## config.mk

```make
export PLATFORM = ihp-sg13g2
export DESIGN_NAME = mem_ctrl
export DESIGN_NICKNAME = d
export VERILOG_FILES = /design/src/rtl/mem_ctrl.sv
export SDC_FILE = /design/constraint.sdc
export NUM_CORES = 1
export LEC_CHECK = 0
export BUFFER_PORTS_ARGS = -buffer_cell sg13g2_buf_1
export CAP_MARGIN = 40
export CORE_ASPECT_RATIO = 1.25
export CORE_MARGIN = 35
export CORE_UTILIZATION = 55
export CTS_BUF_LIST = sg13g2_buf_16
export CTS_CLUSTER_DIAMETER = 80
export DETAILED_ROUTE_END_ITERATION = 10
export HOLD_SLACK_MARGIN = 0.08
export PLACE_DENSITY_LB_ADDON = 0.08
export REMOVE_ABC_BUFFERS = 1
export SLEW_MARGIN = 15
export SYNTH_ARGS = -nofsm -noshare
export SYNTH_HDL_FRONTEND = slang
export SYNTH_SLANG_ARGS = --single-unit
```

## constraint.sdc

```tcl
create_clock -name clk -period 1.65 [get_ports clk]
set_clock_uncertainty 0.2 [all_clocks]
set_input_delay 0.0825 -clock clk [delete_from_list [all_inputs] [get_ports clk]]
set_output_delay 0.0825 -clock clk [all_outputs]
set_load 0.005 [all_outputs]
```

## src/rtl/mem_ctrl.sv

```systemverilog
// ----------------------------------------------------------------------------
// mem_ctrl
//
// Shares one byte-wide RAM port between instruction fetch (IF) and the MEM
// stage. Word fetches and LB/LH/LW/LBU/LHU/SB/SH/SW accesses are broken into
// little-endian byte transfers at addr, addr+1, ... (wrapping modulo
// 2^ADDR_W, no alignment check). Load data is reassembled and sign/zero
// extended, and busy tells the pipeline to stall.
//
// Handshake: a requester raises its req together with its request fields.
// The request is taken at the first rising edge where the controller is
// IDLE (MEM wins over IF, IF is refused while flush is high). Its fields are
// latched at that edge and ignored afterwards. Completion is signalled by a
// one-cycle if_done / mem_done pulse; if_data / mem_rdata are valid in that
// cycle and hold their value until that requester's next load completion.
// A flush aborts an IF read at the next edge without any if_done.
//
// Ports
//   clk, rst              clock (rising edge), asynchronous active-low reset
//   if_req/if_addr/flush  IF word fetch request, address, fetch kill
//   if_data/if_done       fetched word and its completion pulse
//   mem_req/mem_we/mem_size/mem_sign/mem_addr/mem_wdata
//                         MEM-stage load/store request fields
//   mem_rdata/mem_done    extended load data and completion pulse
//   ram_din               RAM read byte, valid the cycle after its address
//   ram_dout/ram_a/ram_wr RAM write byte, byte address, write strobe
//   busy                  high whenever the controller is not IDLE
//
// Timing (E0 = accepting edge, N = byte count, cycle k+1 follows edge Ek)
//   read : ram_a = addr+k in cycle k+1, byte k captured at edge E(k+2),
//          DONE (done pulse + data) in cycle N+2
//   write: ram_a = addr+k, ram_dout = byte k, ram_wr = 1 in cycle k+1,
//          DONE (mem_done) in cycle N+1
// ----------------------------------------------------------------------------
module mem_ctrl #(
    parameter int ADDR_W = 32,
    parameter int XLEN   = 32
) (
    input  logic              clk,
    input  logic              rst,
    // instruction fetch side
    input  logic              if_req,
    input  logic [ADDR_W-1:0] if_addr,
    input  logic              flush,
    output logic [XLEN-1:0]   if_data,
    output logic              if_done,
    // MEM stage side
    input  logic              mem_req,
    input  logic              mem_we,
    input  logic [1:0]        mem_size,
    input  logic              mem_sign,
    input  logic [ADDR_W-1:0] mem_addr,
    input  logic [XLEN-1:0]   mem_wdata,
    output logic [XLEN-1:0]   mem_rdata,
    output logic              mem_done,
    // RAM side
    input  logic [7:0]        ram_din,
    output logic [7:0]        ram_dout,
    output logic [ADDR_W-1:0] ram_a,
    output logic              ram_wr,
    // pipeline stall
    output logic              busy
);

    typedef enum logic [1:0] {
        S_IDLE  = 2'd0,
        S_READ  = 2'd1,
        S_WRITE = 2'd2,
        S_DONE  = 2'd3
    } state_t;

    // ------------------------------------------------------------------
    // Latched transaction context
    // ------------------------------------------------------------------
    state_t            state_q;
    logic              owner_if_q;  // 1 = serving IF, 0 = serving MEM
    logic [ADDR_W-1:0] addr_q;
    logic [XLEN-1:0]   wdata_q;
    logic [1:0]        size_q;
    logic              sign_q;
    logic [1:0]        last_q;      // index of the final byte (N-1)
    logic [2:0]        cnt_q;       // edges seen since acceptance, minus one
    logic [XLEN-1:0]   rbuf_q;      // load bytes captured so far

    // ------------------------------------------------------------------
    // Next-value helpers
    // ------------------------------------------------------------------
    logic [XLEN-1:0]   rd_word_d;     // rbuf_q with the byte arriving now merged in
    logic [XLEN-1:0]   load_word_d;   // rd_word_d after sign/zero extension
    logic [ADDR_W-1:0] next_addr_d;   // address of the next byte to issue
    logic [1:0]        wr_sel_d;      // index of the next byte to write
    logic [7:0]        next_wbyte_d;
    logic [2:0]        last_ext_d;    // last_q widened for compares with cnt_q

    // Final byte index for an access size; size 3 behaves as a word.
    function automatic logic [1:0] size_to_last(input logic [1:0] sz);
        logic [1:0] r;
        case (sz)
            2'd0:    r = 2'd0;
            2'd1:    r = 2'd1;
            default: r = 2'd3;
        endcase
        return r;
    endfunction

    // Byte and half loads extend from their top bit when signed; words pass.
    function automatic logic [XLEN-1:0] extend_load(input logic [XLEN-1:0] w,
                                                    input logic [1:0]      sz,
                                                    input logic            sgn);
        logic [XLEN-1:0] r;
        case (sz)
            2'd0:    r = {{(XLEN-8){sgn & w[7]}}, w[7:0]};
            2'd1:    r = {{(XLEN-16){sgn & w[15]}}, w[15:0]};
            default: r = w;
        endcase
        return r;
    endfunction

    always_comb begin
        last_ext_d = {1'b0, last_q};

        // The byte on ram_din now belongs to the address issued one cycle
        // earlier, i.e. byte (cnt_q-1). At cnt_q == 0 nothing has arrived.
        rd_word_d = rbuf_q;
        for (int k = 0; k < 4; k++) begin
            if (cnt_q == 3'(k + 1)) begin
                rd_word_d[8*k +: 8] = ram_din;
            end
        end
        load_word_d = extend_load(rd_word_d, size_q, sign_q);

        // Plain modular add: an access starting near the top of the address
        // space continues at address 0.
        next_addr_d  = addr_q + ADDR_W'(cnt_q) + ADDR_W'(1);
        wr_sel_d     = cnt_q[1:0] + 2'd1;
        next_wbyte_d = wdata_q[{wr_sel_d, 3'b000} +: 8];
    end

    // ------------------------------------------------------------------
    // Controller FSM; every output is a register written here.
    // ------------------------------------------------------------------
    always_ff @(posedge clk or negedge rst) begin
        if (!rst) begin
            state_q    <= S_IDLE;
            owner_if_q <= 1'b0;
            addr_q     <= '0;
            wdata_q    <= '0;
            size_q     <= 2'd0;
            sign_q     <= 1'b0;
            last_q     <= 2'd0;
            cnt_q      <= 3'd0;
            rbuf_q     <= '0;
            if_data    <= '0;
            if_done    <= 1'b0;
            mem_rdata  <= '0;
            mem_done   <= 1'b0;
            ram_dout   <= 8'd0;
            ram_a      <= '0;
            ram_wr     <= 1'b0;
            busy       <= 1'b0;
        end else begin
            // completion strobes are single-cycle pulses
            if_done  <= 1'b0;
            mem_done <= 1'b0;

            case (state_q)
                S_IDLE: begin
                    if (mem_req) begin
                        // MEM has priority; a waiting IF simply keeps if_req up.
                        owner_if_q <= 1'b0;
                        addr_q     <= mem_addr;
                        wdata_q    <= mem_wdata;
                        size_q     <= mem_size;
                        sign_q     <= mem_sign;
                        last_q     <= size_to_last(mem_size);
                        cnt_q      <= 3'd0;
                        rbuf_q     <= '0;
                        ram_a      <= mem_addr;
                        busy       <= 1'b1;
                        if (mem_we) begin
                            state_q  <= S_WRITE;
                            ram_wr   <= 1'b1;
                            ram_dout <= mem_wdata[7:0];
                        end else begin
                            state_q  <= S_READ;
                        end
                    end else if (if_req && !flush) begin
                        // Fetches are always full, unextended words.
                        owner_if_q <= 1'b1;
                        addr_q     <= if_addr;
                        wdata_q    <= '0;
                        size_q     <= 2'd2;
                        sign_q     <= 1'b0;
                        last_q     <= 2'd3;
                        cnt_q      <= 3'd0;
                        rbuf_q     <= '0;
                        ram_a      <= if_addr;
                        busy       <= 1'b1;
                        state_q    <= S_READ;
                    end
                end

                S_READ: begin
                    if (owner_if_q && flush) begin
                        // Killed fetch: drop whatever byte is in flight.
                        state_q <= S_IDLE;
                        busy    <= 1'b0;
                        ram_a   <= '0;
                    end else begin
                        cnt_q  <= cnt_q + 3'd1;
                        rbuf_q <= rd_word_d;
                        if (cnt_q < last_ext_d) begin
                            ram_a <= next_addr_d;
                        end else if (cnt_q == last_ext_d + 3'd1) begin
                            // Last byte captured at this edge.
                            state_q <= S_DONE;
                            ram_a   <= '0;
                            if (owner_if_q) begin
                                if_data <= rd_word_d;
                                if_done <= 1'b1;
                            end else begin
                                mem_rdata <= load_word_d;
                                mem_done  <= 1'b1;
                            end
                        end
                        // cnt_q == last: latency cycle for the final byte,
                        // ram_a simply holds.
                    end
                end

                S_WRITE: begin
                    cnt_q <= cnt_q + 3'd1;
                    if (cnt_q < last_ext_d) begin
                        ram_a    <= next_addr_d;
                        ram_dout <= next_wbyte_d;
                    end else begin
                        state_q  <= S_DONE;
                        ram_wr   <= 1'b0;
                        ram_a    <= '0;
                        ram_dout <= 8'd0;
                        mem_done <= 1'b1;
                    end
                end

                S_DONE: begin
                    // One cycle only; no request may be taken here.
                    state_q <= S_IDLE;
                    busy    <= 1'b0;
                end

                default: begin
                    state_q <= S_IDLE;
                    busy    <= 1'b0;
                    ram_wr  <= 1'b0;
                end
            endcase
        end
    end

endmodule

```

**Word-level counts from Yosys, hierarchy flattened**

Cells that the tools add are included.

- Register bits after elaboration: 215

- Add/subtract/negate cells: 5
- Order comparisons: 1
- Eq/ne operators: 19
- Shift-type cells: 1
- Multiplexer cells: 60
- Bitwise logic cells: 5
- Reductions and logical operators: 21

Operator list:

| kind | number |
|---|---|
| 32-bit 2-to-1 mux | 10 |
| 32-bit case mux with 2 select lines | 2 |
| 32-bit case mux with 3 select lines | 1 |
| 8-bit 2-to-1 mux | 7 |
| 32-bit by 1-bit adder with 32-bit output (second input constant) | 1 |
| 32-bit by 3-bit adder with 32-bit output | 1 |
| 32-bit by 6-bit indexed part select with 8-bit output | 1 |
| 2-bit 2-to-1 mux | 11 |
| 1-bit 2-to-1 mux | 19 |
| 8-bit case mux with 2 select lines | 1 |
| 3-bit AND reduction | 5 |
| 2-bit != test (second input constant) | 5 |
| 5-bit AND reduction | 2 |
| 3-bit 2-to-1 mux | 3 |
| 3-bit != test (second input constant) | 3 |
| 3-bit case mux with 3 select lines | 1 |
| 2-bit case mux with 4 select lines | 1 |
| 4-bit AND reduction | 2 |
| 2-bit by 1-bit == test with 1-bit output (second input constant) | 3 |
| 3-bit by 2-bit == test with 1-bit output (second input constant) | 2 |
| 2-bit zero test | 3 |
| 2-bit nonzero test | 3 |
| 3-bit nonzero test | 2 |
| 2-bit == test (second input constant) | 2 |
| 16 further kinds | 21 |

**Longest topological paths before layout**

Gate-level depths: netlist of run 1.

- Depth after elaboration: 6
- Gate-level depth with buffers: 10
- Gate-level depth less buffers: 6

**Worst setup path before layout of run 1**

OpenSTA, ideal clock, no wires.

- Path type: flip-flop to flip-flop
- Start: register cnt_q[0]
- End: register ram_a[14]
- Setup time: 128 ps
- Data arrival time: 1,194 ps
- Data required time: 1,322 ps
- Slack: 128 ps
- Stages on the path, launching flop included: 10
- Path through: dfrbpq_1 buf_8 o21ai_1 a221oi_1 buf_8 and2_2 buf_8 nand4_1 xor2_1 o21ai_1

- Cells in the longest elaborated chain, start to end: 5
- Elaborated cells between the ends (all ways): 10
- Those cells by class: 2 x add/sub; 1 x order compare; 2 x eq/ne; 4 x mux; 1 x reduce/logical

RTL lines:

| what | RTL line | text |
|---|---|---|
| start, declared | 82 | `logic [2:0] cnt_q;` |
| start signal, assigned | 210 | `cnt_q <= cnt_q + 3'd1;` |
| start signal, assigned | 232 | `cnt_q <= cnt_q + 3'd1;` |
| 32-bit by 3-bit adder with 32-bit output | 134 | `next_addr_d = addr_q + ADDR_W'(cnt_q) + ADDR_W'(1);` |
| 32-bit by 1-bit adder with 32-bit output | 134 |  |
| 32-bit 2-to-1 mux | 212 | `if (cnt_q < last_ext_d) begin` |
| 32-bit 2-to-1 mux | 204 | `if (owner_if_q && flush) begin` |
| 32-bit case mux with 3 select lines | 166 | `case (state_q)` |
| end signal, assigned | 178 | `ram_a <= mem_addr;` |
| end signal, assigned | 197 | `ram_a <= if_addr;` |
| end signal, assigned | 213 | `ram_a <= next_addr_d;` |
| end, declared | 59 | `output logic [ADDR_W-1:0] ram_a,` |

Parallel ways exist; a longest one is shown, timed or not.
A chain may end at the register's enable or synchronous reset.

**Final worst setup path of run 1**

- Start: register cnt_q[0]
- End: register if_data[10]

- Cells in the longest elaborated chain, start to end: 3
- Elaborated cells between the ends (all ways): 6
- Those cells by class: 1 x order compare; 2 x eq/ne; 1 x mux; 1 x bitwise; 1 x reduce/logical

RTL lines:

| what | RTL line | text |
|---|---|---|
| 3-bit by 2-bit < comparator with 1-bit output | 212 |  |
| 1-bit NOT (no source line) | -- |  |
| 5-bit AND reduction (no source line) | -- |  |
| end signal, assigned | 219 | `if_data <= rd_word_d;` |
| end, declared | 45 | `output logic [XLEN-1:0] if_data,` |

Parallel ways exist; a longest one is shown, timed or not.

==> run_summary.xml, run 1 <==
<?xml version="1.0" encoding="UTF-8"?>
<metrics>
  <group name="timing">
    <metric name="worst_pin_slew" unit="ns">0.3153</metric>
    <metric name="fin_tns_setup" unit="ns">0</metric>
    <metric name="report.final.hold_viol_count" unit="">0</metric>
    <metric name="post_route_fraction_of_the_period_consumed_by_the_critical_path" unit="%">95.36</metric>
    <metric name="max_clock_freq" unit="GHz">0.6356</metric>
    <metric name="timing.max_slew.rel_slack" unit="%">87.43</metric>
    <metric name="worst_slack" unit="ns">0.07664</metric>
    <metric name="finalWorstPathRequiredPeriod" unit="ns">1.573</metric>
    <metric name="drv_fanout" unit="">0</metric>
    <metric name="timing.final.setup_violations" unit="">0</metric>
    <metric name="final_max_slew_viol_count" unit="">0</metric>
  </group>
  <group name="min_path">
    <metric name="min_path_cells" unit="">2</metric>
    <metric name="hold_start" unit="">ram_a[0]</metric>
    <metric name="hold_path_end" unit="">ram_a[0]</metric>
    <metric name="worstHoldPathType" unit="">reg2reg</metric>
  </group>
  <group name="power">
    <metric name="power.net_switching" unit="mW">5.533</metric>
    <metric name="fraction_of_power_spent_switching_nets" unit="%">25.61</metric>
    <metric name="comb_power_share" unit="%">28.4</metric>
    <metric name="clock_power_share" unit="%">20.3</metric>
    <metric name="peakVddDrop" unit="mV">18.72</metric>
    <metric name="seq_power_share" unit="%">51.3</metric>
    <metric name="power.density_cell_area" unit="mW/mm2">887.9</metric>
    <metric name="p_leak" unit="nW">742.4</metric>
    <metric name="power.internal" unit="mW">16.07</metric>
  </group>
  <group name="synth">
    <metric name="yosysWarnings" unit="">1</metric>
    <metric name="synth.lib_cells_used.distinct" unit="">34</metric>
    <metric name="synth_comb_area_leader" unit="">multiplexers</metric>
    <metric name="post_synth_mux_area_share" unit="%">13.43</metric>
    <metric name="yosys.area.top_type_share" unit="%">56.32</metric>
    <metric name="yosys.area_share.simple" unit="%">9.688</metric>
    <metric name="synth_xor_area_share" unit="%">2.651</metric>
    <metric name="synth.area.top_cells" unit="">sg13g2_dfrbpq_1 (56%), sg13g2_mux2_1 (12%), sg13g2_a22oi_1 (6.1%)</metric>
    <metric name="synth.most_common_cell" unit="">sg13g2_dfrbpq_1</metric>
    <metric name="syn_area" unit="mm2">0.01862</metric>
    <metric name="postSynth.topFlopCell" unit="">sg13g2_dfrbpq_1</metric>
    <metric name="synth_common_cells" unit="">sg13g2_dfrbpq_1 (214), sg13g2_mux2_1 (121), sg13g2_a22oi_1 (104)</metric>
    <metric name="share_of_the_yosys_chip_area_belonging_to_registers" unit="%">56.32</metric>
    <metric name="post_synth_inst_count" unit="">951</metric>
    <metric name="synth_seq_cells" unit="">214</metric>
    <metric name="postSynthAreaPerCell" unit="um2">19.58</metric>
    <metric name="synth_compound_gate_area_share" unit="%">11.08</metric>
    <metric name="synth.largest_area_cell" unit="">sg13g2_dfrbpq_1</metric>
  </group>
  <group name="clock_tree">
    <metric name="maximum_clock_path_buffer_count" unit="">3</metric>
    <metric name="tritoncts" unit="">done</metric>
    <metric name="clk_pin_slew" unit="ns">0.02</metric>
    <metric name="worst_skew_pair_later_pin_latency" unit="ns">0.25</metric>
    <metric name="cts_sinks" unit="">214</metric>
    <metric name="cts_htree_levels" unit="">2</metric>
    <metric name="tritoncts.num_buffers" unit="">32</metric>
    <metric name="cts_root_buffer" unit="">sg13g2_buf_16</metric>
  </group>
  <group name="worst_setup_path">
    <metric name="worstRegToRegCells" unit="">8</metric>
    <metric name="timing.critical_path.cells" unit="">buf_8 &gt; nand3b_1 &gt; o21ai_1 &gt; a221oi_1 &gt; nor4_1 &gt; buf_4 &gt; buf_4 &gt; mux2_1</metric>
    <metric name="timing.setup.critical_path_class" unit="">reg2reg</metric>
    <metric name="critical_path.top_delay_family" unit="">buffers and inverters</metric>
    <metric name="crit_required" unit="ns">1.58</metric>
    <metric name="timing.critical_path.slowest_stage_cell" unit="">sg13g2_dfrbpq_2</metric>
    <metric name="worstSetupStartpointType" unit="">flop</metric>
    <metric name="worstPathMaxFanout" unit="">7</metric>
    <metric name="launch_instance_of_the_worst_register_to_register_path" unit="">cnt_q[0]</metric>
    <metric name="cp.arrival" unit="ns">1.50</metric>
    <metric name="regToRegSetupSlack" unit="ns">0.08</metric>
    <metric name="critPathMostFrequentCell" unit="">sg13g2_buf_4</metric>
    <metric name="crit_path_end_kind" unit="">flop</metric>
    <metric name="worstPathBufferInverterCount" unit="">3</metric>
    <metric name="worstReg2RegEnd" unit="">if_data[10]</metric>
    <metric name="timing.critical_path.slowest_cell_delay" unit="ns">0.23</metric>
  </group>
  <group name="finish">
    <metric name="fillCellCount" unit="">1350</metric>
    <metric name="drive_above_1_share" unit="%">8.114</metric>
    <metric name="flow.area_growth_from_synthesis" unit="%">30.67</metric>
    <metric name="antennaDiodeCount" unit="">0</metric>
    <metric name="final_nets" unit="">1518</metric>
  </group>
  <group name="job">
    <metric name="max_cap_violations" unit="">0</metric>
  </group>
  <group name="place">
    <metric name="detailedPlacementHpwl" unit="mm">33.63</metric>
    <metric name="placement.io_buffers" unit="">220</metric>
    <metric name="dpl_worst_slack" unit="ns">0.01630</metric>
    <metric name="gp_routability_congestion" unit="">0.5653</metric>
  </group>
  <group name="die">
    <metric name="dieArea" unit="mm2">0.06467</metric>
    <metric name="tap-cell-count" unit="">0</metric>
    <metric name="die_w" unit="um">234.6</metric>
    <metric name="core_area" unit="mm2">0.03289</metric>
    <metric name="rows" unit="">53</metric>
    <metric name="die_h" unit="um">275.7</metric>
    <metric name="floorplan.initialDensity" unit="%">56.61</metric>
    <metric name="io-pin-count" unit="">221</metric>
  </group>
  <group name="outcome">
    <metric name="outcome" unit="">complete, no violations</metric>
  </group>
  <group name="global_routing">
    <metric name="first_global_vias" unit="">8899</metric>
    <metric name="globalRouteOverflowTotal" unit="">0</metric>
    <metric name="grt.total_usage" unit="%">8.792</metric>
    <metric name="grt_first_pass_wirelength" unit="mm">66.34</metric>
    <metric name="initial_antenna_violation_count" unit="">0</metric>
    <metric name="pin_count_of_the_biggest_net_entering_global_routing" unit="">9</metric>
  </group>
  <group name="route">
    <metric name="max_layer_used" unit="">Metal4</metric>
    <metric name="post_drt_wl_per_cell" unit="um">31.61</metric>
    <metric name="metal4RoutedLength" unit="um">985</metric>
    <metric name="drt-total-wl" unit="mm">44.42</metric>
    <metric name="drc" unit="">0</metric>
    <metric name="drt_iter0_drc" unit="">509</metric>
    <metric name="dr_wl_metal3" unit="mm">19.74</metric>
    <metric name="postRouteAntennaNets" unit="">0</metric>
    <metric name="detailedRoute.firstPassIterationCount" unit="">4</metric>
    <metric name="route.vias.total" unit="">8649</metric>
    <metric name="routedLengthmetal2" unit="mm">23.69</metric>
    <metric name="vias_per_cell" unit="">6.156</metric>
  </group>
</metrics>
==> worst max path at each step <==
stage | start | to | slack [ns] | depth (start not counted)
6_report | cnt_q[0] | if_data[10] | 0.08 | 8
5_1_grt | cnt_q[0] | ram_a[14] | -0.005 | 8
4_1_cts | cnt_q[0] | if_data[10] | 0.005 | 8
3_5_place_dp | cnt_q[0] | if_data[10] | 0.02 | 8
3_3_place_gp | cnt_q[0] | ram_a[26] | 0.03 | 8
2_1_floorplan | cnt_q[0] | if_data[0] | -2.01 | 5
==> layout by cell type, fill, tap and decap left out, types with 2 or more instances in the layout <==
cell type / count
sg13g2_a21o_1: 11
sg13g2_a21oi_1: 29
sg13g2_a21oi_2: 3
sg13g2_a221oi_1: 4
sg13g2_a22oi_1: 104
sg13g2_and2_1: 7
sg13g2_and3_2: 2
sg13g2_and4_1: 2
sg13g2_buf_1: 328
sg13g2_buf_16: 33
sg13g2_buf_2: 33
sg13g2_buf_4: 10
sg13g2_buf_8: 16
sg13g2_dfrbpq_1: 209
sg13g2_dfrbpq_2: 5
sg13g2_dlygate4sd3_1: 109
sg13g2_inv_1: 82
sg13g2_inv_2: 2
sg13g2_mux2_1: 121
sg13g2_mux4_1: 8
sg13g2_nand2_1: 96
sg13g2_nand2_2: 2
sg13g2_nand2b_1: 3
sg13g2_nand3_1: 35
sg13g2_nand3b_1: 2
sg13g2_nand4_1: 10
sg13g2_nor2_1: 30
sg13g2_nor2_2: 2
sg13g2_nor2b_1: 9
sg13g2_nor3_1: 6
sg13g2_nor3_2: 2
sg13g2_o21ai_1: 48
sg13g2_xnor2_1: 11
sg13g2_xor2_1: 23
==> state kept, by name (all words and copies together), names as in the netlist, 2 cells and up <==
signal,count
wdata_q,32
addr_q,32
mem_rdata,32
state_q,2
rbuf_q,32
cnt_q,3
if_data,32
last_q,2
ram_a,32
ram_dout,8
==> cell families after synthesis <==
| family | Yosys count |
|---|---|
| xor gates and xnor gates | 34 |
| muxes | 129 |
| DFF | 214 |
| AOI/OAI and AO/OA | 199 |
| buffers and inverters | 159 |
| and+or+nand+nor | 216 |
==> power groups by stage <==
| stage | clock network (mW) | registers (mW) | logic, mW |
|---|---|---|---|
| 3_5_place_dp | 0 | 11.1 | 5.87 |
| 2_1_floorplan | 0 | 11.0 | 3.38 |
| 3_3_place_gp | 0 | 11.1 | 5.78 |
| 5_1_grt | 4.59 | 11.3 | 6.77 |
| 4_1_cts | 4.42 | 11.1 | 6.09 |
| 6_report | 4.39 | 11.1 | 6.13 |
==> tightest hold or removal path, cell delays in order, from the launching register on <==
cell and delay, ns:
sg13g2_dfrbpq_1 0.17, sg13g2_nand2_1 0.04, sg13g2_o21ai_1 0.04
==> per-stage QoR <==
| stage | area (um2) | hold slack [ns] | instances | total power, mW | util [%] |
|---|---|---|---|---|---|
| finish | 24330 | 0.08301 | 1405 | 21.60 | 73.98 |
| global route | 24330 | 0.09549 | 1405 | 22.63 | 73.98 |
| CTS | 24230 | 0.08280 | 1400 | 21.58 | 73.66 |
| detailed placement | 20940 | 0.05817 | 1257 | 16.98 | 63.68 |
| global placement | 20940 | 0.05291 | 1257 | 16.85 | 63.68 |
| floorplan | 17800 | -0.02049 | 875 | 14.42 | - |
==> layout make-up <==
| type | instances | area, um2 | area share (%) |
|---|---|---|---|
| sequential | 214 | 10490 | 43.13 |
| multi-input combinational | 578 | 6897 | 28.35 |
| timing repair buffer | 496 | 4982 | 20.48 |
| clock buffer | 33 | 1497 | 6.153 |
| inverter | 83 | 453.6 | 1.864 |
| clock inverter | 1 | 7.258 | 0.02983 |
==> timing repair <==
action | in CTS | in global routing
hold buffers | 109 | 0
endpoints found under the hold margin | 189 | 0
resized for setup | 0 | 19
setup endpoints to repair | 0 | 92
setup buffers | 0 | 5
==> per-layer routing <==
metal,vias to the layer above,track usage (%)
Metal1,4407,-
Metal2,4058,22.18
Metal3,184,13.77
Metal4,0,0
Metal5,-,0
Power figures use the tool's default switching activity.
==> run 2, diff against run 1 <==
==> constraint.sdc (replaced) <==
create_clock -name clk -period 1.65 [get_ports clk]
set_clock_uncertainty 0.2 [all_clocks]
set_input_delay 0.33 -clock clk [delete_from_list [all_inputs] [get_ports clk]]
set_output_delay 0.33 -clock clk [all_outputs]
set_load 0.005 [all_outputs]
==> run 2 against run 1 <==
  * Utilization down 2.7 points
  * Setup slack about the same
  * Global-route usage is 0.28 points lower
  * Sequential power is essentially flat
  * Non-clock buffer count shrank 56
  * Total power is 0.14% lower
  * Worst hold slack better by 0.0018 ns
  * Sequential share of layout area rose by 1.6 points
  * Highest routed layer is now Metal5
  * First-iteration DRC count down 19%
  * Largest power group unchanged
==> run_summary.xml, run 2 (synthesis results as in run 1) <==
<?xml version="1.0" encoding="UTF-8"?>
<metrics>
  <group name="route">
    <metric name="route.vias.total" unit="">8239</metric>
    <metric name="post_drt_wl_per_cell" unit="um">32.00</metric>
    <metric name="detailedRoute.firstPassIterationCount" unit="">4</metric>
    <metric name="drt-total-wl" unit="mm">43.17</metric>
    <metric name="drc" unit="">0</metric>
    <metric name="postRouteAntennaNets" unit="">0</metric>
    <metric name="vias_per_cell" unit="">6.107</metric>
    <metric name="drt_iter0_drc" unit="">410</metric>
  </group>
  <group name="min_path">
    <metric name="hold_path_end" unit="">busy</metric>
    <metric name="worstHoldPathType" unit="">reg2reg</metric>
    <metric name="hold_start" unit="">busy</metric>
    <metric name="min_path_cells" unit="">2</metric>
  </group>
  <group name="timing">
    <metric name="timing.max_slew.rel_slack" unit="%">88.76</metric>
    <metric name="max_clock_freq" unit="GHz">0.6356</metric>
    <metric name="timing.final.setup_violations" unit="">0</metric>
    <metric name="post_route_fraction_of_the_period_consumed_by_the_critical_path" unit="%">95.36</metric>
    <metric name="timing.hold.ws" unit="ns">0.08477</metric>
    <metric name="finalWorstPathRequiredPeriod" unit="ns">1.573</metric>
    <metric name="drv_fanout" unit="">0</metric>
    <metric name="worst_pin_slew" unit="ns">0.2819</metric>
    <metric name="final_max_slew_viol_count" unit="">0</metric>
    <metric name="worst_slack" unit="ns">0.07661</metric>
    <metric name="report.final.hold_viol_count" unit="">0</metric>
    <metric name="setup_repair_after_global_routing_missed_its_margin" unit="">yes</metric>
  </group>
  <group name="die">
    <metric name="tap-cell-count" unit="">0</metric>
    <metric name="die_h" unit="um">275.7</metric>
    <metric name="io-pin-count" unit="">221</metric>
    <metric name="floorplan.initialDensity" unit="%">56.61</metric>
    <metric name="rows" unit="">53</metric>
    <metric name="die_w" unit="um">234.6</metric>
    <metric name="core_area" unit="mm2">0.03289</metric>
    <metric name="dieArea" unit="mm2">0.06467</metric>
  </group>
  <group name="global_routing">
    <metric name="grt_first_pass_wirelength" unit="mm">63.99</metric>
    <metric name="pin_count_of_the_biggest_net_entering_global_routing" unit="">9</metric>
    <metric name="initial_antenna_violation_count" unit="">0</metric>
    <metric name="first_global_vias" unit="">8767</metric>
    <metric name="globalRouteOverflowTotal" unit="">0</metric>
    <metric name="grt.total_usage" unit="%">8.511</metric>
  </group>
  <group name="power">
    <metric name="p_leak" unit="nW">771.6</metric>
    <metric name="power.density_cell_area" unit="mW/mm2">920.5</metric>
    <metric name="peakVddDrop" unit="mV">20.13</metric>
    <metric name="total_power_consumption" unit="mW">21.57</metric>
  </group>
  <group name="worst_setup_path">
    <metric name="critical_path.top_delay_family" unit="">simple AND/OR/NAND/NOR gates</metric>
    <metric name="worstReg2RegEnd" unit="">if_data[0]</metric>
    <metric name="timing.critical_path.cells" unit="">inv_1 &gt; nor4_1 &gt; a221oi_1 &gt; nor4_2 &gt; buf_8 &gt; buf_2 &gt; mux2_1</metric>
    <metric name="worstSetupStartpointType" unit="">flop</metric>
    <metric name="worstPathMaxFanout" unit="">7</metric>
    <metric name="launch_instance_of_the_worst_register_to_register_path" unit="">cnt_q[0]</metric>
    <metric name="regToRegSetupSlack" unit="ns">0.08</metric>
    <metric name="worstPathBufferInverterCount" unit="">3</metric>
    <metric name="cp.arrival" unit="ns">1.50</metric>
    <metric name="timing.critical_path.slowest_stage_cell" unit="">sg13g2_dfrbpq_2</metric>
    <metric name="crit_required" unit="ns">1.57</metric>
    <metric name="worstRegToRegCells" unit="">7</metric>
    <metric name="timing.critical_path.slowest_cell_delay" unit="ns">0.21</metric>
    <metric name="timing.setup.critical_path_class" unit="">reg2reg</metric>
    <metric name="crit_path_end_kind" unit="">flop</metric>
  </group>
  <group name="place">
    <metric name="dpl_worst_slack" unit="ns">-0.06320</metric>
    <metric name="placement.io_buffers" unit="">220</metric>
    <metric name="detailedPlacementHpwl" unit="mm">33.91</metric>
    <metric name="gp_routability_congestion" unit="">0.5630</metric>
  </group>
  <group name="finish">
    <metric name="layout_commonest_cell" unit="">sg13g2_buf_1</metric>
    <metric name="antennaDiodeCount" unit="">0</metric>
    <metric name="final_nets" unit="">1462</metric>
    <metric name="flow.area_growth_from_synthesis" unit="%">25.85</metric>
    <metric name="fillCellCount" unit="">1439</metric>
    <metric name="layout.cells.most_common_list" unit="">sg13g2_buf_1 (333), sg13g2_dfrbpq_1 (210), sg13g2_mux2_1 (121)</metric>
    <metric name="drive_above_1_share" unit="%">9.340</metric>
  </group>
  <group name="clock_tree">
    <metric name="tritoncts.num_buffers" unit="">32</metric>
    <metric name="cts_root_buffer" unit="">sg13g2_buf_16</metric>
    <metric name="worst_skew_pair_later_pin_latency" unit="ns">0.24</metric>
    <metric name="clk_pin_slew" unit="ns">0.03</metric>
    <metric name="tritoncts" unit="">done</metric>
    <metric name="cts_sinks" unit="">214</metric>
    <metric name="maximum_clock_path_buffer_count" unit="">3</metric>
    <metric name="cts_htree_levels" unit="">2</metric>
  </group>
  <group name="outcome">
    <metric name="outcome" unit="">complete, no violations</metric>
  </group>
  <group name="job">
    <metric name="max_cap_violations" unit="">0</metric>
  </group>
</metrics>
## run 2: changes by cell type in the layout (fill, tap and decap cells not counted), moves of 4 or more
| cell | before | now |
|---|---|---|
| sg13g2_dlygate4sd3_1 | 109 | 34 |
| sg13g2_buf_8 | 16 | 25 |
| sg13g2_buf_2 | 33 | 37 |
| sg13g2_buf_1 | 328 | 333 |
## run 2: worst reg2reg max path, stage delays in order, from the launching register on
cell and delay [ns]:
sg13g2_dfrbpq_2 0.21, sg13g2_inv_1 0.07, sg13g2_nor4_1 0.18, sg13g2_a221oi_1 0.18
sg13g2_nor4_2 0.21, sg13g2_buf_8 0.14, sg13g2_buf_2 0.10, sg13g2_mux2_1 0.16
## run 2: area by class of cell
cell class	count	area, um2	share of cell area, %
inverter	83	453.6	1.936
clock buffer	33	1497	6.388
clock inverter	1	7.258	0.03097
sequential	214	10490	44.77
timing repair buffer	440	4088	17.44
multi-input combinational	578	6897	29.43
## run 2: timing repair
| action | CTS | global route |
|---|---|---|
| gates resized for setup | 5 | 29 |
| hold buffers | 34 | 0 |
| setup endpoints to repair | 32 | 90 |
| setup buffers | 1 | 12 |
| pin swaps | 0 | 23 |
| hold endpoints to repair | 35 | 0 |
## run 2: power by group
group | internal [mW] | switching [mW]
sequential | 10.2 | 0.838
combinational | 2.93 | 3.19
clock | 2.91 | 1.49
## run 2: worst max path at each step
stage | from | to | cells past startpoint
2_1_floorplan | if_req | ram_a[19] | 5
3_3_place_gp | cnt_q[0] | ram_dout[5] | 8
3_5_place_dp | mem_req | ram_a[11] | 8
4_1_cts | cnt_q[0] | if_data[28] | 8
5_1_grt | cnt_q[0] | mem_rdata[20] | 9
6_report | cnt_q[0] | if_data[0] | 7
## run 2: through the flow
| stage | instances | utilization, % | instance area, um2 | TNS, ns |
|---|---|---|---|---|
| floorplan | 875 | - | 17800 | -296.44 |
| global placement | 1267 | 63.98 | 21040 | -0.01509 |
| detailed placement | 1268 | 64.00 | 21050 | -0.7120 |
| CTS | 1337 | 70.35 | 23140 | 0 |
| global route | 1349 | 71.25 | 23430 | -0.2061 |
| finish | 1349 | 71.25 | 23430 | 0 |
## run 2: metal layers
layer	GRT usage, %	wire (um)	up-vias
Metal1	-	-	4288
Metal2	20.18	22320	3790
Metal3	13.85	19410	158
Metal4	0.6484	1417	3
Metal5	0	14	-
==> run 3, diff against run 2 <==
Settings changed: CORE_UTILIZATION 55 to 41, TNS_END_PERCENT set to 10.
==> run 3 against run 2 <==
  * Worst hold slack worse by 0.0066 ns
  * Critical path type unchanged
  * Total power up 0.16%
  * Utilization decreased by 19 points
  * Highest routed layer is now Metal4
==> run_summary.xml, run 3 (synthesis results as in run 1) <==
<?xml version="1.0" encoding="UTF-8"?>
<metrics>
  <group name="global_routing">
    <metric name="grt.total_usage" unit="%">7.162</metric>
    <metric name="first_global_vias" unit="">8793</metric>
    <metric name="grt_first_pass_wirelength" unit="mm">66.02</metric>
    <metric name="initial_antenna_violation_count" unit="">0</metric>
    <metric name="pin_count_of_the_biggest_net_entering_global_routing" unit="">9</metric>
    <metric name="globalRouteOverflowTotal" unit="">0</metric>
  </group>
  <group name="clock_tree">
    <metric name="tritoncts" unit="">done</metric>
    <metric name="clk_pin_slew" unit="ns">0.02</metric>
    <metric name="maximum_clock_path_buffer_count" unit="">3</metric>
    <metric name="cts_sinks" unit="">214</metric>
    <metric name="cts_htree_levels" unit="">2</metric>
    <metric name="cts_root_buffer" unit="">sg13g2_buf_16</metric>
    <metric name="tritoncts.num_buffers" unit="">32</metric>
    <metric name="worst_skew_pair_later_pin_latency" unit="ns">0.25</metric>
  </group>
  <group name="finish">
    <metric name="layout_commonest_cell" unit="">sg13g2_buf_1</metric>
    <metric name="final_nets" unit="">1468</metric>
    <metric name="layout.cells.most_common_list" unit="">sg13g2_buf_1 (331), sg13g2_dfrbpq_1 (212), sg13g2_mux2_1 (121)</metric>
    <metric name="flow.area_growth_from_synthesis" unit="%">25.79</metric>
    <metric name="antennaDiodeCount" unit="">0</metric>
    <metric name="drive_above_1_share" unit="%">9.668</metric>
    <metric name="postLayoutCoreUtil" unit="%">52.45</metric>
  </group>
  <group name="timing">
    <metric name="report.final.hold_viol_count" unit="">0</metric>
    <metric name="timing.max_slew.rel_slack" unit="%">88.85</metric>
    <metric name="timing.hold.ws" unit="ns">0.07817</metric>
    <metric name="fin_tns_setup" unit="ns">0</metric>
    <metric name="timing.final.setup_violations" unit="">0</metric>
    <metric name="max_clock_freq" unit="GHz">0.6258</metric>
    <metric name="finalWorstPathRequiredPeriod" unit="ns">1.598</metric>
    <metric name="post_route_fraction_of_the_period_consumed_by_the_critical_path" unit="%">96.85</metric>
    <metric name="drv_fanout" unit="">0</metric>
    <metric name="worst_slack" unit="ns">0.05197</metric>
    <metric name="worst_pin_slew" unit="ns">0.2796</metric>
    <metric name="final_max_slew_viol_count" unit="">0</metric>
    <metric name="setup_repair_after_global_routing_missed_its_margin" unit="">yes</metric>
  </group>
  <group name="min_path">
    <metric name="min_path_cells" unit="">2</metric>
    <metric name="hold_start" unit="">ram_a[1]</metric>
    <metric name="hold_path_end" unit="">ram_a[1]</metric>
    <metric name="worstHoldPathType" unit="">reg2reg</metric>
  </group>
  <group name="worst_setup_path">
    <metric name="worstRegToRegCells" unit="">7</metric>
    <metric name="worstPathBufferInverterCount" unit="">1</metric>
    <metric name="worstSetupStartpointType" unit="">flop</metric>
    <metric name="timing.critical_path.slowest_cell_delay" unit="ns">0.31</metric>
    <metric name="critPathMostFrequentCell" unit="">sg13g2_o21ai_1</metric>
    <metric name="crit_path_end_kind" unit="">flop</metric>
    <metric name="crit_required" unit="ns">1.57</metric>
    <metric name="timing.critical_path.cells" unit="">o21ai_1 &gt; a221oi_1 &gt; and4_2 &gt; buf_2 &gt; nand2_1 &gt; xor2_1 &gt; o21ai_1</metric>
    <metric name="regToRegSetupSlack" unit="ns">0.05</metric>
    <metric name="timing.setup.critical_path_class" unit="">reg2reg</metric>
    <metric name="worstReg2RegEnd" unit="">ram_a[26]</metric>
    <metric name="cp.arrival" unit="ns">1.51</metric>
    <metric name="critical_path.top_delay_family" unit="">compound AO/OA/AOI/OAI gates</metric>
    <metric name="launch_instance_of_the_worst_register_to_register_path" unit="">cnt_q[0]</metric>
    <metric name="worstPathMaxFanout" unit="">6</metric>
    <metric name="timing.critical_path.slowest_stage_cell" unit="">sg13g2_and4_2</metric>
  </group>
  <group name="power">
    <metric name="power.density_cell_area" unit="mW/mm2">922.5</metric>
    <metric name="seq_power_share" unit="%">50.9</metric>
    <metric name="power.internal" unit="mW">16.08</metric>
    <metric name="p_leak" unit="nW">1487</metric>
    <metric name="comb_power_share" unit="%">28.6</metric>
    <metric name="fraction_of_power_spent_switching_nets" unit="%">25.57</metric>
    <metric name="peakVddDrop" unit="mV">10.59</metric>
    <metric name="power.net_switching" unit="mW">5.525</metric>
    <metric name="clock_power_share" unit="%">20.5</metric>
  </group>
  <group name="die">
    <metric name="dieArea" unit="mm2">0.08033</metric>
    <metric name="core_area" unit="mm2">0.04466</metric>
    <metric name="tap-cell-count" unit="">0</metric>
    <metric name="die_h" unit="um">308.3</metric>
    <metric name="io-pin-count" unit="">221</metric>
    <metric name="rows" unit="">62</metric>
    <metric name="die_w" unit="um">260.6</metric>
    <metric name="floorplan.initialDensity" unit="%">41.69</metric>
  </group>
  <group name="route">
    <metric name="post_drt_wl_per_cell" unit="um">32.98</metric>
    <metric name="detailedRoute.firstPassIterationCount" unit="">4</metric>
    <metric name="vias_per_cell" unit="">5.942</metric>
    <metric name="route.vias.total" unit="">8051</metric>
    <metric name="drt_iter0_drc" unit="">304</metric>
    <metric name="drc" unit="">0</metric>
    <metric name="postRouteAntennaNets" unit="">0</metric>
    <metric name="drt-total-wl" unit="mm">44.69</metric>
  </group>
  <group name="job">
    <metric name="max_cap_violations" unit="">0</metric>
  </group>
  <group name="place">
    <metric name="detailedPlacementHpwl" unit="mm">35.96</metric>
    <metric name="dpl_worst_slack" unit="ns">-0.003042</metric>
    <metric name="placement.io_buffers" unit="">220</metric>
    <metric name="gp_routability_congestion" unit="">0.5621</metric>
  </group>
  <group name="outcome">
    <metric name="outcome" unit="">complete, no violations</metric>
  </group>
</metrics>
run 3: cell types whose count changed in the layout (fill, tap and decap cells not counted), moves of 2 or more:
cell,change
sg13g2_dfrbpq_2,-2
sg13g2_nor2_2,+2
sg13g2_buf_2,+11
sg13g2_buf_8,-9
sg13g2_dfrbpq_1,+2
sg13g2_buf_4,+4
sg13g2_nor2_1,-2
sg13g2_buf_1,-2
run 3: per-layer routing:
layer	vias up	routed length (um)	track usage, %	part of all wire (%)
Metal1	4291	-	-	-
Metal2	3702	23460	17.24	52
Metal3	58	20690	11.92	46
Metal5	-	0	0	0
Metal4	0	539	0	1.2
run 3: what timing repair did:
action                                 in CTS  in global routing
gates cloned                                0                  0
setup buffers                               0                  9
hold buffers                               35                  0
setup endpoints to repair                  13                 82
pin swaps                                   0                 14
resized for setup                           3                 21
endpoints found under the hold margin      36                  0
run 3: layout make-up:
class / instances / area, um2
Fill cell: 2464 / 21240
Sequential cell: 214 / 10490
Multi-Input combinational cell: 578 / 6897
Clock inverter: 1 / 7.258
Clock buffer: 33 / 1497
Timing Repair Buffer: 446 / 4081
Inverter: 83 / 453.6
run 3: how the worst max path moves through the flow:
stage,from,endpoint,slack [ns],cells past startpoint
floorplan,if_req,ram_a[19],-2.10,5
CTS,cnt_q[0],mem_rdata[28],-0.01,10
detailed placement,cnt_q[0],if_data[21],-0.003,8
global placement,cnt_q[0],mem_rdata[22],0.01,10
finish,cnt_q[0],ram_a[26],0.05,7
global route,cnt_q[1],if_data[22],-0.05,8
run 3: metrics by stage:
step / instance area (um2) / std cells / power, mW
4_1_cts: 23250 / 1346 / 21.77
3_5_place_dp: 21160 / 1277 / 17.24
5_1_grt: 23420 / 1355 / 22.78
6_report: 23420 / 1355 / 21.61
2_1_floorplan: 17800 / 875 / 14.42
3_3_place_gp: 21160 / 1277 / 17.21
run 3: power by group through the flow:
stage	Combinational [mW]	Sequential [mW]	Clock, mW
4_1_cts	6.26	11.0	4.49
2_1_floorplan	3.38	11.0	0
5_1_grt	6.92	11.2	4.67
3_3_place_gp	6.15	11.1	0
3_5_place_dp	6.18	11.1	0
6_report	6.18	11.0	4.42
run 3: worst register-to-register path, delay by kind of cell (launching register included):
| family | cells | stage delay (ns) |
|---|---|---|
| compound gates | 3 | 0.47 |
| simple gates | 2 | 0.37 |
| flops | 1 | 0.21 |
| buf+inv | 1 | 0.11 |
| xor+xnor | 1 | 0.10 |
